### src/rtl/alarm_ctrl_pkg.sv
// -----------------------------------------------------------------------------
// alarm_ctrl_pkg
// Shared definitions for the multi-alarm set controller:
//   - state_e    : controller states; the numeric values are what MODE shows
//                  to the display mux.
//   - MODE_W     : width of the MODE output.
//   - sel_width  : width of the alarm-select index for a given alarm count.
//   - next_mode  : the F1 (mode/advance) state sequence.
// -----------------------------------------------------------------------------
package alarm_ctrl_pkg;

    localparam int MODE_W = 3;

    typedef enum logic [MODE_W-1:0] {
        ST_IDLE     = 3'd0,
        ST_SEL      = 3'd1,
        ST_SETHOUR  = 3'd2,
        ST_SETMIN   = 3'd3,
        ST_SETONOFF = 3'd4
    } state_e;

    // A single alarm still needs a one-bit select port.
    function automatic int sel_width(input int num_alarms);
        return (num_alarms <= 1) ? 1 : $clog2(num_alarms);
    endfunction

    function automatic state_e next_mode(input state_e s);
        state_e nm;
        nm = ST_IDLE;
        case (s)
            ST_IDLE:     nm = ST_SEL;
            ST_SEL:      nm = ST_SETHOUR;
            ST_SETHOUR:  nm = ST_SETMIN;
            ST_SETMIN:   nm = ST_SETONOFF;
            ST_SETONOFF: nm = ST_IDLE;
            default:     nm = ST_IDLE;
        endcase
        return nm;
    endfunction

endpackage

### src/rtl/alarm_control_multi_sw_edge_repeat.sv
// -----------------------------------------------------------------------------
// sw_edge_repeat
// Rising-edge detector with optional auto-repeat for one debounced switch.
//   clock, reset : system clock, asynchronous active-high reset
//   sw           : debounced switch level (synchronous to clock)
//   repeat_en    : auto-repeat permitted at this edge; dropping it disarms
//                  the repeat until the switch is released and pressed again
//   rise         : combinational, high at the edge where sw is sampled 1 after
//                  being sampled 0
//   rpt_pulse    : combinational, high at hold counts REPEAT_DELAY,
//                  REPEAT_DELAY+REPEAT_RATE, REPEAT_DELAY+2*REPEAT_RATE, ...
// -----------------------------------------------------------------------------
module sw_edge_repeat #(
    parameter int REPEAT_DELAY = 500000,
    parameter int REPEAT_RATE  = 100000
) (
    input  logic clock,
    input  logic reset,
    input  logic sw,
    input  logic repeat_en,
    output logic rise,
    output logic rpt_pulse
);

    localparam int CNT_MAX = (REPEAT_DELAY > REPEAT_RATE) ? REPEAT_DELAY : REPEAT_RATE;
    localparam int CNT_W   = $clog2(CNT_MAX + 1);
    localparam logic [CNT_W-1:0] DELAY_C = CNT_W'(REPEAT_DELAY);
    localparam logic [CNT_W-1:0] RATE_C  = CNT_W'(REPEAT_RATE);

    // was_low_q is the previous-sample register stored inverted: clearing it on
    // reset makes a switch that is already high at release look "still held",
    // so no rise is reported until it has been sampled low.
    logic             was_low_q, was_low_d;
    logic             armed_q, armed_d;
    // The counter measures the initial delay first, then restarts for every
    // repeat interval, so it never has to count beyond max(DELAY, RATE).
    logic             rate_phase_q, rate_phase_d;
    logic [CNT_W-1:0] cnt_q, cnt_d;
    logic [CNT_W-1:0] cnt_inc;
    logic             target_hit;

    always_comb begin
        was_low_d    = ~sw;
        rise         = sw & was_low_q;
        cnt_inc      = cnt_q + 1'b1;
        target_hit   = rate_phase_q ? (cnt_inc == RATE_C) : (cnt_inc == DELAY_C);
        rpt_pulse    = 1'b0;
        armed_d      = 1'b0;
        rate_phase_d = 1'b0;
        cnt_d        = '0;
        if (sw && repeat_en) begin
            if (rise) begin
                armed_d = 1'b1;
            end else if (armed_q) begin
                armed_d = 1'b1;
                if (target_hit) begin
                    rpt_pulse    = 1'b1;
                    rate_phase_d = 1'b1;
                end else begin
                    rate_phase_d = rate_phase_q;
                    cnt_d        = cnt_inc;
                end
            end
        end
    end

    always_ff @(posedge clock or posedge reset) begin
        if (reset) begin
            was_low_q    <= 1'b0;
            armed_q      <= 1'b0;
            rate_phase_q <= 1'b0;
            cnt_q        <= '0;
        end else begin
            was_low_q    <= was_low_d;
            armed_q      <= armed_d;
            rate_phase_q <= rate_phase_d;
            cnt_q        <= cnt_d;
        end
    end

endmodule

### src/rtl/alarm_control_multi.sv
// -----------------------------------------------------------------------------
// alarm_control_multi
// Front-panel controller for NUM_ALARMS alarm channels using two switches.
//   clock, reset : system clock, asynchronous active-high reset
//   SW_F1        : mode/advance switch (debounced level)
//   SW_F2        : increment/toggle switch (debounced level)
//   ALM_SEL      : selected alarm index
//   ALM_HOUR     : one-cycle hour-increment pulse for alarm ALM_SEL
//   ALM_MIN      : one-cycle minute-increment pulse for alarm ALM_SEL
//   ALM_ONOFF    : one-cycle pulse when the enable of ALM_SEL toggles
//   ALM_ENA      : held enable bit per alarm
//   MODE         : current state (IDLE=0 SEL=1 SETHOUR=2 SETMIN=3 SETONOFF=4)
// All outputs are registered; a switch edge is reflected one cycle later.
// -----------------------------------------------------------------------------
module alarm_control_multi
    import alarm_ctrl_pkg::*;
#(
    parameter int NUM_ALARMS   = 4,
    parameter int REPEAT_DELAY = 500000,
    parameter int REPEAT_RATE  = 100000,
    parameter int TIMEOUT      = 10000000
) (
    input  logic                                 clock,
    input  logic                                 reset,
    input  logic                                 SW_F1,
    input  logic                                 SW_F2,
    output logic [sel_width(NUM_ALARMS)-1:0]     ALM_SEL,
    output logic                                 ALM_HOUR,
    output logic                                 ALM_MIN,
    output logic                                 ALM_ONOFF,
    output logic [NUM_ALARMS-1:0]                ALM_ENA,
    output logic [MODE_W-1:0]                    MODE
);

    localparam int SEL_W = sel_width(NUM_ALARMS);
    localparam int TO_W  = $clog2(TIMEOUT + 1);
    localparam logic [SEL_W-1:0] SEL_LAST = SEL_W'(NUM_ALARMS - 1);
    localparam logic [TO_W-1:0]  TO_LAST  = TO_W'(TIMEOUT - 1);

    state_e                  state_q, state_d;
    logic [SEL_W-1:0]        sel_q, sel_d;
    logic [NUM_ALARMS-1:0]   ena_q, ena_d;
    logic                    hour_q, hour_d;
    logic                    min_q, min_d;
    logic                    onoff_q, onoff_d;
    logic [TO_W-1:0]         to_q, to_d;

    logic f1_rise, f1_rpt;
    logic f2_rise, f2_rpt, f2_rpt_en;
    logic f2_act, activity, timed_out;

    // An F1 rise on the same edge keeps F2 from arming, so a held F2 cannot
    // start repeating in the state F1 moves to.
    assign f2_rpt_en = ((state_q == ST_SETHOUR) || (state_q == ST_SETMIN)) && !f1_rise;

    sw_edge_repeat #(
        .REPEAT_DELAY (REPEAT_DELAY),
        .REPEAT_RATE  (REPEAT_RATE)
    ) u_f1 (
        .clock     (clock),
        .reset     (reset),
        .sw        (SW_F1),
        .repeat_en (1'b0),
        .rise      (f1_rise),
        .rpt_pulse (f1_rpt)
    );

    sw_edge_repeat #(
        .REPEAT_DELAY (REPEAT_DELAY),
        .REPEAT_RATE  (REPEAT_RATE)
    ) u_f2 (
        .clock     (clock),
        .reset     (reset),
        .sw        (SW_F2),
        .repeat_en (f2_rpt_en),
        .rise      (f2_rise),
        .rpt_pulse (f2_rpt)
    );

    always_comb begin
        state_d = state_q;
        sel_d   = sel_q;
        ena_d   = ena_q;
        hour_d  = 1'b0;
        min_d   = 1'b0;
        onoff_d = 1'b0;
        to_d    = to_q;

        f2_act    = f2_rise && !f1_rise;
        activity  = f1_rise || f1_rpt || f2_rise || f2_rpt;
        // Any switch activity on the expiring edge wins over the timeout.
        timed_out = (state_q != ST_IDLE) && !activity && (to_q == TO_LAST);

        if (f1_rise) begin
            state_d = next_mode(state_q);
        end else if (timed_out) begin
            state_d = ST_IDLE;
        end else if (f2_act || f2_rpt) begin
            case (state_q)
                ST_SEL:      sel_d = (sel_q == SEL_LAST) ? '0 : sel_q + 1'b1;
                ST_SETHOUR:  hour_d = 1'b1;
                ST_SETMIN:   min_d  = 1'b1;
                ST_SETONOFF: begin
                    for (int i = 0; i < NUM_ALARMS; i++) begin
                        if (sel_q == SEL_W'(i)) ena_d[i] = ~ena_q[i];
                    end
                    onoff_d = 1'b1;
                end
                default: ;
            endcase
        end

        if ((state_d == ST_IDLE) || activity) begin
            to_d = '0;
        end else begin
            to_d = to_q + 1'b1;
        end
    end

    always_ff @(posedge clock or posedge reset) begin
        if (reset) begin
            state_q <= ST_IDLE;
            sel_q   <= '0;
            ena_q   <= '0;
            hour_q  <= 1'b0;
            min_q   <= 1'b0;
            onoff_q <= 1'b0;
            to_q    <= '0;
        end else begin
            state_q <= state_d;
            sel_q   <= sel_d;
            ena_q   <= ena_d;
            hour_q  <= hour_d;
            min_q   <= min_d;
            onoff_q <= onoff_d;
            to_q    <= to_d;
        end
    end

    assign ALM_SEL   = sel_q;
    assign ALM_HOUR  = hour_q;
    assign ALM_MIN   = min_q;
    assign ALM_ONOFF = onoff_q;
    assign ALM_ENA   = ena_q;
    assign MODE      = state_q;

endmodule

### config.mk
export PLATFORM = asap7
export DESIGN_NAME = alarm_control_multi
export DESIGN_NICKNAME = d
export VERILOG_FILES = /design/src/rtl/alarm_ctrl_pkg.sv /design/src/rtl/alarm_control_multi_sw_edge_repeat.sv /design/src/rtl/alarm_control_multi.sv
export SDC_FILE = /design/constraint.sdc
export NUM_CORES = 1
export LEC_CHECK = 0
export BUFFER_PORTS_ARGS = -buffer_cell BUFx2_ASAP7_75t_R
export CAP_MARGIN = 20
export CORE_ASPECT_RATIO = 1.75
export CORE_UTILIZATION = 65
export CORNER = TC
export DETAILED_ROUTE_END_ITERATION = 8
export PLACE_DENSITY = 0.86
export SETUP_SLACK_MARGIN = 10.0
export SYNTH_ARGS = -nofsm -noshare
export SYNTH_HDL_FRONTEND = slang
export SYNTH_SLANG_ARGS = --single-unit
export TNS_END_PERCENT = 20
### constraint.sdc
# times in ps, capacitances in fF
create_clock -name clock -period 999 [get_ports clock]
set_input_delay 99.9 -clock clock [delete_from_list [all_inputs] [get_ports clock]]
set_output_delay 99.9 -clock clock [all_outputs]
set_load 0.5 [all_outputs]
# Word level (Yosys, flattened, before mapping)
# Index checks and enable logic that the tools add are counted.
[word_totals]
regBits = 59
output_inout_bits = 12
input_bits = 4
word_cells = 93
[classes]
add_sub_neg = 3
n_eq_ne = 11
mux = 33
reduce_logical = 21
bitwise_logic = 10
[op_table]
columns = ["operator", "count"]
rows = [
  ["19-bit 2-to-1 mux", 4],
  ["24-bit by 1-bit adder with 24-bit output, second input constant", 1],
  ["24-bit equality test, second input constant", 1],
  ["1-bit 2-to-1 mux", 24],
  ["24-bit 2-to-1 mux", 1],
  ["5-bit AND reduction", 4],
  ["19-bit by 1-bit adder with 19-bit output, second input constant", 1],
  ["19-bit by 17-bit equality test with 1-bit output, second input constant", 1],
  ["19-bit equality test, second input constant", 1],
  ["3-bit one-hot mux with 4 select lines", 1],
  ["1-bit NOT", 8],
  ["3-bit by 2-bit equality test with 1-bit output, second input constant", 2],
  ["3-bit logical NOT", 2],
  ["3-bit 2-to-1 mux", 2],
  ["1-bit logical AND", 5],
  ["1-bit logical OR", 5],
  ["2-bit equality test, second input constant", 2],
  ["4-bit != test, second input constant", 1],
  ["4-bit AND reduction", 1],
  ["3-bit by 1-bit equality test with 1-bit output, second input constant", 1],
  ["3-bit equality test, second input constant", 1],
  ["3-bit nonzero test", 1],
  ["2-bit by 1-bit adder with 2-bit output, second input constant", 1],
  ["1-bit bitwise AND", 2],
  ["4 further kinds", 5],
]

# Depth between registers and ports, before layout
# Gate-level depths: netlist (run 1).
[depth]
word_depth = 16
mapped_depth = 10
depth_no_buf = 7

# Cells and area by module
# Synthesis (run 1) repeated with hierarchy kept, for this count alone.
[hier_totals]
hier_cells = 427
area_unflattened_um2 = 65.085
[by_module_without_submodules]
columns = ["mod", "cells_each", "instances", "area_per_inst_um2"]
rows = [
  ["alarm_control_multi", 185, 1, 27.906],
  ["sw_edge_repeat (u_f1)", 120, 1, 18.706],
  ["sw_edge_repeat (u_f2)", 122, 1, 18.473],
]

# Least setup slack after synthesis (run 1)
# Ideal clock, no wire load.
[synth_path]
path_type = "reg2reg"
from = "register to_q[0]"
to = "register to_q[17]"
arrival_time_ps = 363.8
required_ps = 980.5
path_buffers = 0
path_stages_with_launch = 8
slack_ps = 616.7
synth_period_minus_slack_ps = 382.3
path_cell_list = "DFFASRHQNx1 > OR5x1 > OR5x1 > OR2x2 > OR3x1 > OR3x1 > XOR2x2 > AND2x4"
[synth_via]
elab_chain_len = 7
elab_cells_between_ends = 8
[synth_lines]
columns = ["item", "line", "rtl"]
rows = [
  ["start, declared", "alarm_control_multi.sv:46", "logic [TO_W-1:0] to_q, to_d;"],
  ["start signal, assigned", "alarm_control_multi.sv:136", "to_q <= to_d;"],
  ["parallel branches: the longest is 6 deep, another holds 24-bit by 1-bit adder with 24-bit output", "-", ""],
  ["24-bit 2-to-1 mux (*)", "alarm_control_multi.sv:113", "if ((state_d == ST_IDLE) || activity) begin"],
  ["net to_d[17]", "alarm_control_multi.sv:46", ""],
]
# Mark *: on every way through the listed nets, which the timed path passes.
# A chain may end at the register's enable or synchronous reset.

# Worst setup path after layout (run 1)
[layout_path]
from = "register u_f2.cnt_q[0]"
to = "register to_q[5]"
[layout_via]
elab_chain_len = 16
elab_cells_between_ends = 17
[layout_lines]
columns = ["item", "line", "rtl"]
rows = [
  ["start, declared", "alarm_control_multi_sw_edge_repeat.sv:38", "logic [CNT_W-1:0] cnt_q, cnt_d;"],
  ["start signal, assigned", "alarm_control_multi_sw_edge_repeat.sv:77", "cnt_q <= cnt_d;"],
  ["19-bit by 1-bit adder with 19-bit output (*)", "alarm_control_multi_sw_edge_repeat.sv:45", "cnt_inc = cnt_q + 1'b1;"],
  ["19-bit equality test or 19-bit by 17-bit equality test with 1-bit output (tied branches)", "alarm_control_multi_sw_edge_repeat.sv:46", "target_hit = rate_phase_q ? (cnt_inc == RATE_C) : (cnt_inc == DELAY_C);"],
  ["1-bit 2-to-1 mux (*)", "alarm_control_multi_sw_edge_repeat.sv:46", ""],
  ["1-bit 2-to-1 mux (*)", "alarm_control_multi_sw_edge_repeat.sv:56", "if (target_hit) begin"],
  ["1-bit 2-to-1 mux (*)", "alarm_control_multi_sw_edge_repeat.sv:54", "end else if (armed_q) begin"],
  ["1-bit 2-to-1 mux (*)", "alarm_control_multi_sw_edge_repeat.sv:52", "if (rise) begin"],
  ["1-bit 2-to-1 mux (*)", "alarm_control_multi_sw_edge_repeat.sv:51", "if (sw && repeat_en) begin"],
  ["1-bit logical OR (*)", "alarm_control_multi.sv:90", "activity = f1_rise || f1_rpt || f2_rise || f2_rpt;"],
  ["1-bit logical NOT", "alarm_control_multi.sv:92", "timed_out = (state_q != ST_IDLE) && !activity && (to_q == TO_LAST);"],
  ["1-bit logical AND (2 in series)", "alarm_control_multi.sv:92", ""],
  ["3-bit 2-to-1 mux", "alarm_control_multi.sv:96", "end else if (timed_out) begin"],
  ["3-bit 2-to-1 mux", "alarm_control_multi.sv:94", "if (f1_rise) begin"],
  ["3-bit logical NOT", "alarm_control_multi.sv:113", ""],
  ["1-bit logical OR (*)", "alarm_control_multi.sv:113", ""],
  ["24-bit 2-to-1 mux (*)", "alarm_control_multi.sv:113", ""],
  ["net to_d[5]", "alarm_control_multi.sv:46", ""],
]
# Mark *: on every way through the listed nets, which the timed path passes. The rest lies on a longest branch.

==> results of run 1 <==
## stage by stage
step                worst slack (ps)  utilization [%]  instances  instance area, um^2
floorplan                        617                -        390                 52.6
global placement                 550             73.2        474                 54.7
detailed placement               548             73.2        474                 54.7
CTS                              544             75.9        490                 56.7
global route                     532             75.9        490                 56.7
finish                           539             75.9        490                 56.7
## state kept, by name (all words and copies together), names as in the netlist
name,flops
MODE,3
u_f2.was_low_q,1
ALM_ENA,4
ALM_ONOFF,1
ALM_HOUR,1
to_q,24
u_f2.armed_q,1
u_f2.rate_phase_q,1
ALM_SEL,2
u_f1.was_low_q,1
u_f2.cnt_q,19
ALM_MIN,1
## power by group
| part | internal, mW | switching (mW) | leakage (nW) |
|---|---|---|---|
| Combinational | 0.0137 | 0.0178 | 28.5 |
| Sequential | 0.0475 | 0.00706 | 8.52 |
| Clock | 0.0360 | 0.0252 | 2.63 |
| Total | 0.0971 | 0.0501 | 39.7 |
## logic make-up after synthesis
logic type / count (synthesis) / synth area share (%)
simple gates: 149 / 30.5
flops: 59 / 44.6
compound gates: 58 / 13.4
buf+inv: 48 / 5.91
xor+xnor: 17 / 5.44
other cells: 1 / 0.0873
## per-layer routing
metal | wire length [um] | global-route usage, % | up-vias
M1 | - | - | 1250
M2 | 277 | 17.7 | 1891
M3 | 493 | 22.1 | 161
M4 | 60 | 2.65 | 20
M5 | 17 | 2.37 | 0
M6 | 0 | 0 | 0
M7 | 0 | 0 | -
## cell type report
| cell class | count | area, um^2 | share of cell area (%) |
|---|---|---|---|
| multi-input combinational | 224 | 24.7 | 43.6 |
| sequential | 59 | 22.4 | 39.4 |
| tie | 59 | 2.58 | 4.55 |
| tap | 84 | 2.45 | 4.32 |
| clock buffer | 14 | 1.88 | 3.32 |
| inverter | 33 | 1.47 | 2.60 |
| timing repair buffer | 15 | 1.09 | 1.93 |
| clock inverter | 2 | 0.146 | 0.257 |
## synthesized netlist by cell type, drive strengths merged
master and instances:
DFFASRHQN 59, INV 33, AND3 24, AND2 20
OR3 20, NAND2 19, OAI21 19, BUF 15
OR4 14, OA21 13, OR5 13, AO21 12
NOR2 11, AND4 10, OR2 10, XNOR2 10
XOR2 7, AO221 4, AOI211 4, AND5 3
AOI21 3, NOR3 3, NAND3 2, AO222 1
AOI221 1, OA211 1, TIEHI 1
## worst max-delay path by stage
stage / startpoint / to / cells after the start
2_1_floorplan: to_q[0]$_DFF_PP0_ / to_q[17]$_DFF_PP0_ / 7
3_3_place_gp: u_f2.cnt_q[0]$_DFF_PP0_ / to_q[5]$_DFF_PP0_ / 7
3_5_place_dp: u_f2.cnt_q[0]$_DFF_PP0_ / to_q[5]$_DFF_PP0_ / 7
4_1_cts: u_f2.cnt_q[0]$_DFF_PP0_ / to_q[9]$_DFF_PP0_ / 7
5_1_grt: u_f2.cnt_q[0]$_DFF_PP0_ / to_q[9]$_DFF_PP0_ / 7
6_report: u_f2.cnt_q[0]$_DFF_PP0_ / to_q[5]$_DFF_PP0_ / 7
==> reports/qor.yml, run 1 <==
wl_per_cell_um: 1.73
crit_top_cell: "OR5x1"
grt_overflow: 0
path_max_fanout: 24
leakagePower_nw: 39.7
end_kind: "register"
drtIter0Drc: 51
clkTransAtPathRegs_ps: 19
gp_congestion: 0.545
r2r_cells: 7
ys_ff_latch: 59
ys_seq_area_share_pct: 44.6
synth.top_cell.area_share_pct: 44.6
netlist_instances: 332
ios: 16
worstMarginPinSlew_ps: 253
hold_ws_ps: 49.2
portBuffers: 15
finalClockSkew_ps: 4.35
nets: 405
grt_pass1_vias: 3125
slowest_delay_ps: 88
diodes: 0
drc: 0
dr.pass1.iters: 3
path_class: "register to register"
vias: 3322
core-area_um2: 74.7
hold_end: "u_f1.was_low_q$_DFF_PP0_"
min_period_ps: 460
clock_latency_ps: 62
viasPerCell: 6.78
synthesis.area_um2: 50.1
max_slew_margin_pct: 21.0
die_area_um2: 118
maxCapViolCount: 0
slew_violations: 0
totalWireLength_um: 849
worst-path-buf-inv: 0
timing.rr.start: "u_f2.cnt_q[0]$_DFF_PP0_"
row_count: 42
r2r-end: "to_q[5]$_DFF_PP0_"
yosys.area.top_type: "DFFASRHQNx1"
reg2reg_slack_ps: 539
fin_tns_setup_ps: 0
powerDensity_mw_per_mm2: 2600
layout-drive-gt1-share_pct: 26.8
fp.dieH_um: 13.6
n_fill_cell: 399
clockBufferDepth: 2
status: "finished, final reports clean"
cts_buffers: 9
htreeDepth: 3
slowest_stage: "OR5x1"
final_cell_mix: "59 x DFFASRHQNx1, 59 x TIEHIx1, 31 x INVx1"
cts_resized: 0
start_kind: "register"
cts-root-buf: "BUFx4"
grt_max_degree: 60
cp_top_family: "simple AND/OR/NAND/NOR gates"
postCtsSetupRepairBufs: 0
worstPathArrival_ps: 516
hold_depth: 2
period_share_pct: 46.0
synthToLayoutAreaGrowth_pct: 13.2
fmax_mhz: 2180
yosys_warnings: 1
synthTopCellsByArea: "DFFASRHQNx1 45%, OAI21x1 4.4%, AND2x4 3.5%"
final_antenna_net_count: 0
dp_hpwl_um: 628
crit_required_ps: 1056
min_from: "SW_F1"
rsz0062_at_grt: "no"
hold_viol_final: 0
track_usage_pct: 9.28
die_x_um: 8.64
avgSynthCellArea_um2: 0.151
crit_chain: "OR5x1 > OR3x2 > OR3x1 > AO21x1 > OR5x1 > OA21x2 > AND2x4"
hold_buffers: 0
min_path_type: "input pin to register"
setup_violations: 0
clock-sinks: 59
start_util_pct: 67.1
grt_pass1_wl_um: 1400
p_total_mw: 0.147
ir_worst_vdd_mv: 1.02
cts_tree: "done"
synth_cell_types: 37
Power figures use the tool's default switching activity.
==> inputs of run 2 (changes only) <==
--- a/config.mk
+++ b/config.mk
@@ -8,10 +8,10 @@
 export BUFFER_PORTS_ARGS = -buffer_cell BUFx2_ASAP7_75t_R
 export CAP_MARGIN = 20
 export CORE_ASPECT_RATIO = 1.75
-export CORE_UTILIZATION = 65
+export CORE_UTILIZATION = 56
 export CORNER = TC
 export DETAILED_ROUTE_END_ITERATION = 8
-export PLACE_DENSITY = 0.86
+export PLACE_DENSITY = 0.79
 export SETUP_SLACK_MARGIN = 10.0
 export SYNTH_ARGS = -nofsm -noshare
 export SYNTH_HDL_FRONTEND = slang
==> constraint.sdc (replaced) <==
# times in ps, capacitances in fF
create_clock -name clock -period 395 [get_ports clock]
set_input_delay 39.5 -clock clock [delete_from_list [all_inputs] [get_ports clock]]
set_output_delay 39.5 -clock clock [all_outputs]
set_load 0.5 [all_outputs]
==> reports/qor.yml, run 2 (synthesis gave the netlist of run 1 again) <==
status: "finished, final reports clean"
diodes: 0  # unchanged
cts_buffers: 9  # unchanged
portBuffers: 15  # unchanged
largest_reg_flops: 24  # unchanged
hold_ws_ps: 3.82  # -45.4 ps
powerDensity_mw_per_mm2: 6060  # +130%
vias: 3481  # +4.8%
die_area_um2: 133  # +13%
final_antenna_net_count: 0  # unchanged
nets: 444  # +9.6%
cts-root-buf: "BUFx4"
crit_chain: "OR5x1 > OR5x1 > OR4x1 > AO222x2 > AND2x4 > OA21x2 > BUFx6f > AND2x4"
grt_overflow: 0  # unchanged
hold_depth: 3  # +1
clock_latency_ps: 62  # about the same
cp_top_family: "simple AND/OR/NAND/NOR gates"
intPower_mw: 0.235  # +140%
max_slew_margin_pct: 49.8  # +29 points
slew_violations: 0  # unchanged
maxCapViolCount: 0  # unchanged
gp_congestion: 0.549  # +0.84%
worst-path-buf-inv: 1  # +1
synthToLayoutAreaGrowth_pct: 20.1
dpl_cell_area_um2: 57.6  # +5.3%
worstMarginPinSlew_ps: 161  # -92.1 ps
cts_tree: "done"
row_count: 46  # +9.5%
path_class: "register to register"
clkPwrFrac_pct: 37.7  # -3.9 points
wl_per_cell_um: 1.70  # -2.1%
crit_required_ps: 452  # -604 ps
min_path_type: "input pin to register"
worstPathArrival_ps: 451  # -65 ps
leakagePower_nw: 46.9  # +18%
period_share_pct: 99.8  # +54 points
fmax_mhz: 2540  # +17%
fp.dieH_um: 14.5  # +6.6%
grt_max_degree: 38  # -37%
clkTransAtPathRegs_ps: 20  # about the same
hold_viol_final: 0  # unchanged
timing.rr.start: "u_f2.cnt_q[2]$_DFF_PP0_"
min_from: "SW_F1"
final_cell_mix: "59 x DFFASRHQNx1, 59 x TIEHIx1, 35 x BUFx3"
grt_pass1_wl_um: 1520  # +8.2%
slowest_stage: "DFFASRHQNx1"
rsz0062_at_grt: "yes"
p_seq_share_pct: 37.0  # about the same
pwr-share-comb_pct: 25.3  # +3.9 points
reg2reg_slack_ps: 0.7  # -539 ps
ios: 16  # unchanged
start_kind: "register"
final_cell_area_um2: 60.2  # +6.1%
hold_end: "u_f1.was_low_q$_DFF_PP0_"
start_util_pct: 57.0  # -10 points
r2r-end: "to_q[19]$_DFF_PP0_"
drc: 0  # unchanged
end_kind: "register"
p_sw_mw: 0.129  # +160%
ir_worst_vdd_mv: 2.40  # +140%
finalClockSkew_ps: 4.82  # +0.465 ps
totalWireLength_um: 909  # +7.1%
drtIter0Drc: 37  # -27%
die_x_um: 9.15  # +5.9%
r2r_cells: 8  # +1
clock-sinks: 59  # unchanged
setup_violations: 0  # unchanged
swShare_pct: 35.5  # +1.5 points
core-area_um2: 87.9  # +18%
viasPerCell: 6.49  # -4.2%
htreeDepth: 3  # unchanged
clockBufferDepth: 2  # unchanged
min_period_ps: 394  # -65.4 ps
track_usage_pct: 8.86  # -0.42 points
path_max_fanout: 14  # -42%
dp_hpwl_um: 698  # +11%
critPathLaunch: "u_f2.cnt_q[2]$_DFF_PP0_"
grt_pass1_vias: 3350  # +7.2%
dr.pass1.iters: 2  # -1
layout-drive-gt1-share_pct: 33.3  # +6.5 points
regMostFlops: "to_q"
slowest_delay_ps: 70  # -18 ps
## run 2: power groups by stage
stage / clock [mW] / sequential [mW] / combinational, mW
2_1_floorplan: 0 / 0.130 / 0.0841
3_3_place_gp: 0 / 0.138 / 0.0905
3_5_place_dp: 0 / 0.138 / 0.0915
4_1_cts: 0.139 / 0.135 / 0.0923
5_1_grt: 0.144 / 0.136 / 0.0967
6_report: 0.137 / 0.135 / 0.0923
## run 2: routing by layer
layer / global-route usage (%) / routed length, um
M2: 16.1 / 290
M3: 21.1 / 542
M4: 1.94 / 48
M5: 3.36 / 27
M6: 0 / 0
M7: 0 / 0
## run 2: how the worst max path moves through the flow
stage	end	slack, ps	depth (start not counted)
after floorplan	to_q[17]$_DFF_PP0_	13	7
after global placement	to_q[3]$_DFF_PP0_	2	8
after global routing	to_q[19]$_DFF_PP0_	-4	9
after detailed placement	ALM_ENA[2]$_DFFE_PP0P_	-2	8
final	to_q[19]$_DFF_PP0_	0.7	8
after CTS	to_q[19]$_DFF_PP0_	7	8
## run 2: timing repair
action	CTS	global route
hold buffers	2	0
resized for setup	1	0
endpoints found under the setup margin	37	39
hold endpoints to repair	2	0
pin swaps	4	16
setup buffers	3	5
## run 2: area by class of cell
| class | instances | area [um^2] |
|---|---|---|
| clock buffer | 12 | 1.50 |
| clock inverter | 3 | 0.233 |
| fill | 459 | 27.7 |
| inverter | 33 | 1.47 |
| multi-input combinational | 224 | 24.7 |
| sequential | 59 | 22.4 |
| tap | 92 | 2.68 |
| tie | 59 | 2.58 |
| timing repair buffer | 54 | 4.59 |
## run 2: stage by stage
step	total power [mW]	std cells	util, %	TNS, ps	setup WS, ps
2_1_floorplan	0.215	390	-	0	12.7
3_3_place_gp	0.228	511	65.5	0	1.61
3_5_place_dp	0.230	511	65.5	-4.02	-2.08
4_1_cts	0.366	531	68.0	0	6.64
5_1_grt	0.376	536	68.5	-21.4	-3.78
6_report	0.365	536	68.5	0	0.714
## run 2: tightest hold or removal path, delay by kind of cell
| family | cells | cell delay (ps) |
|---|---|---|
| buffers and inverters | 3 | 40 |
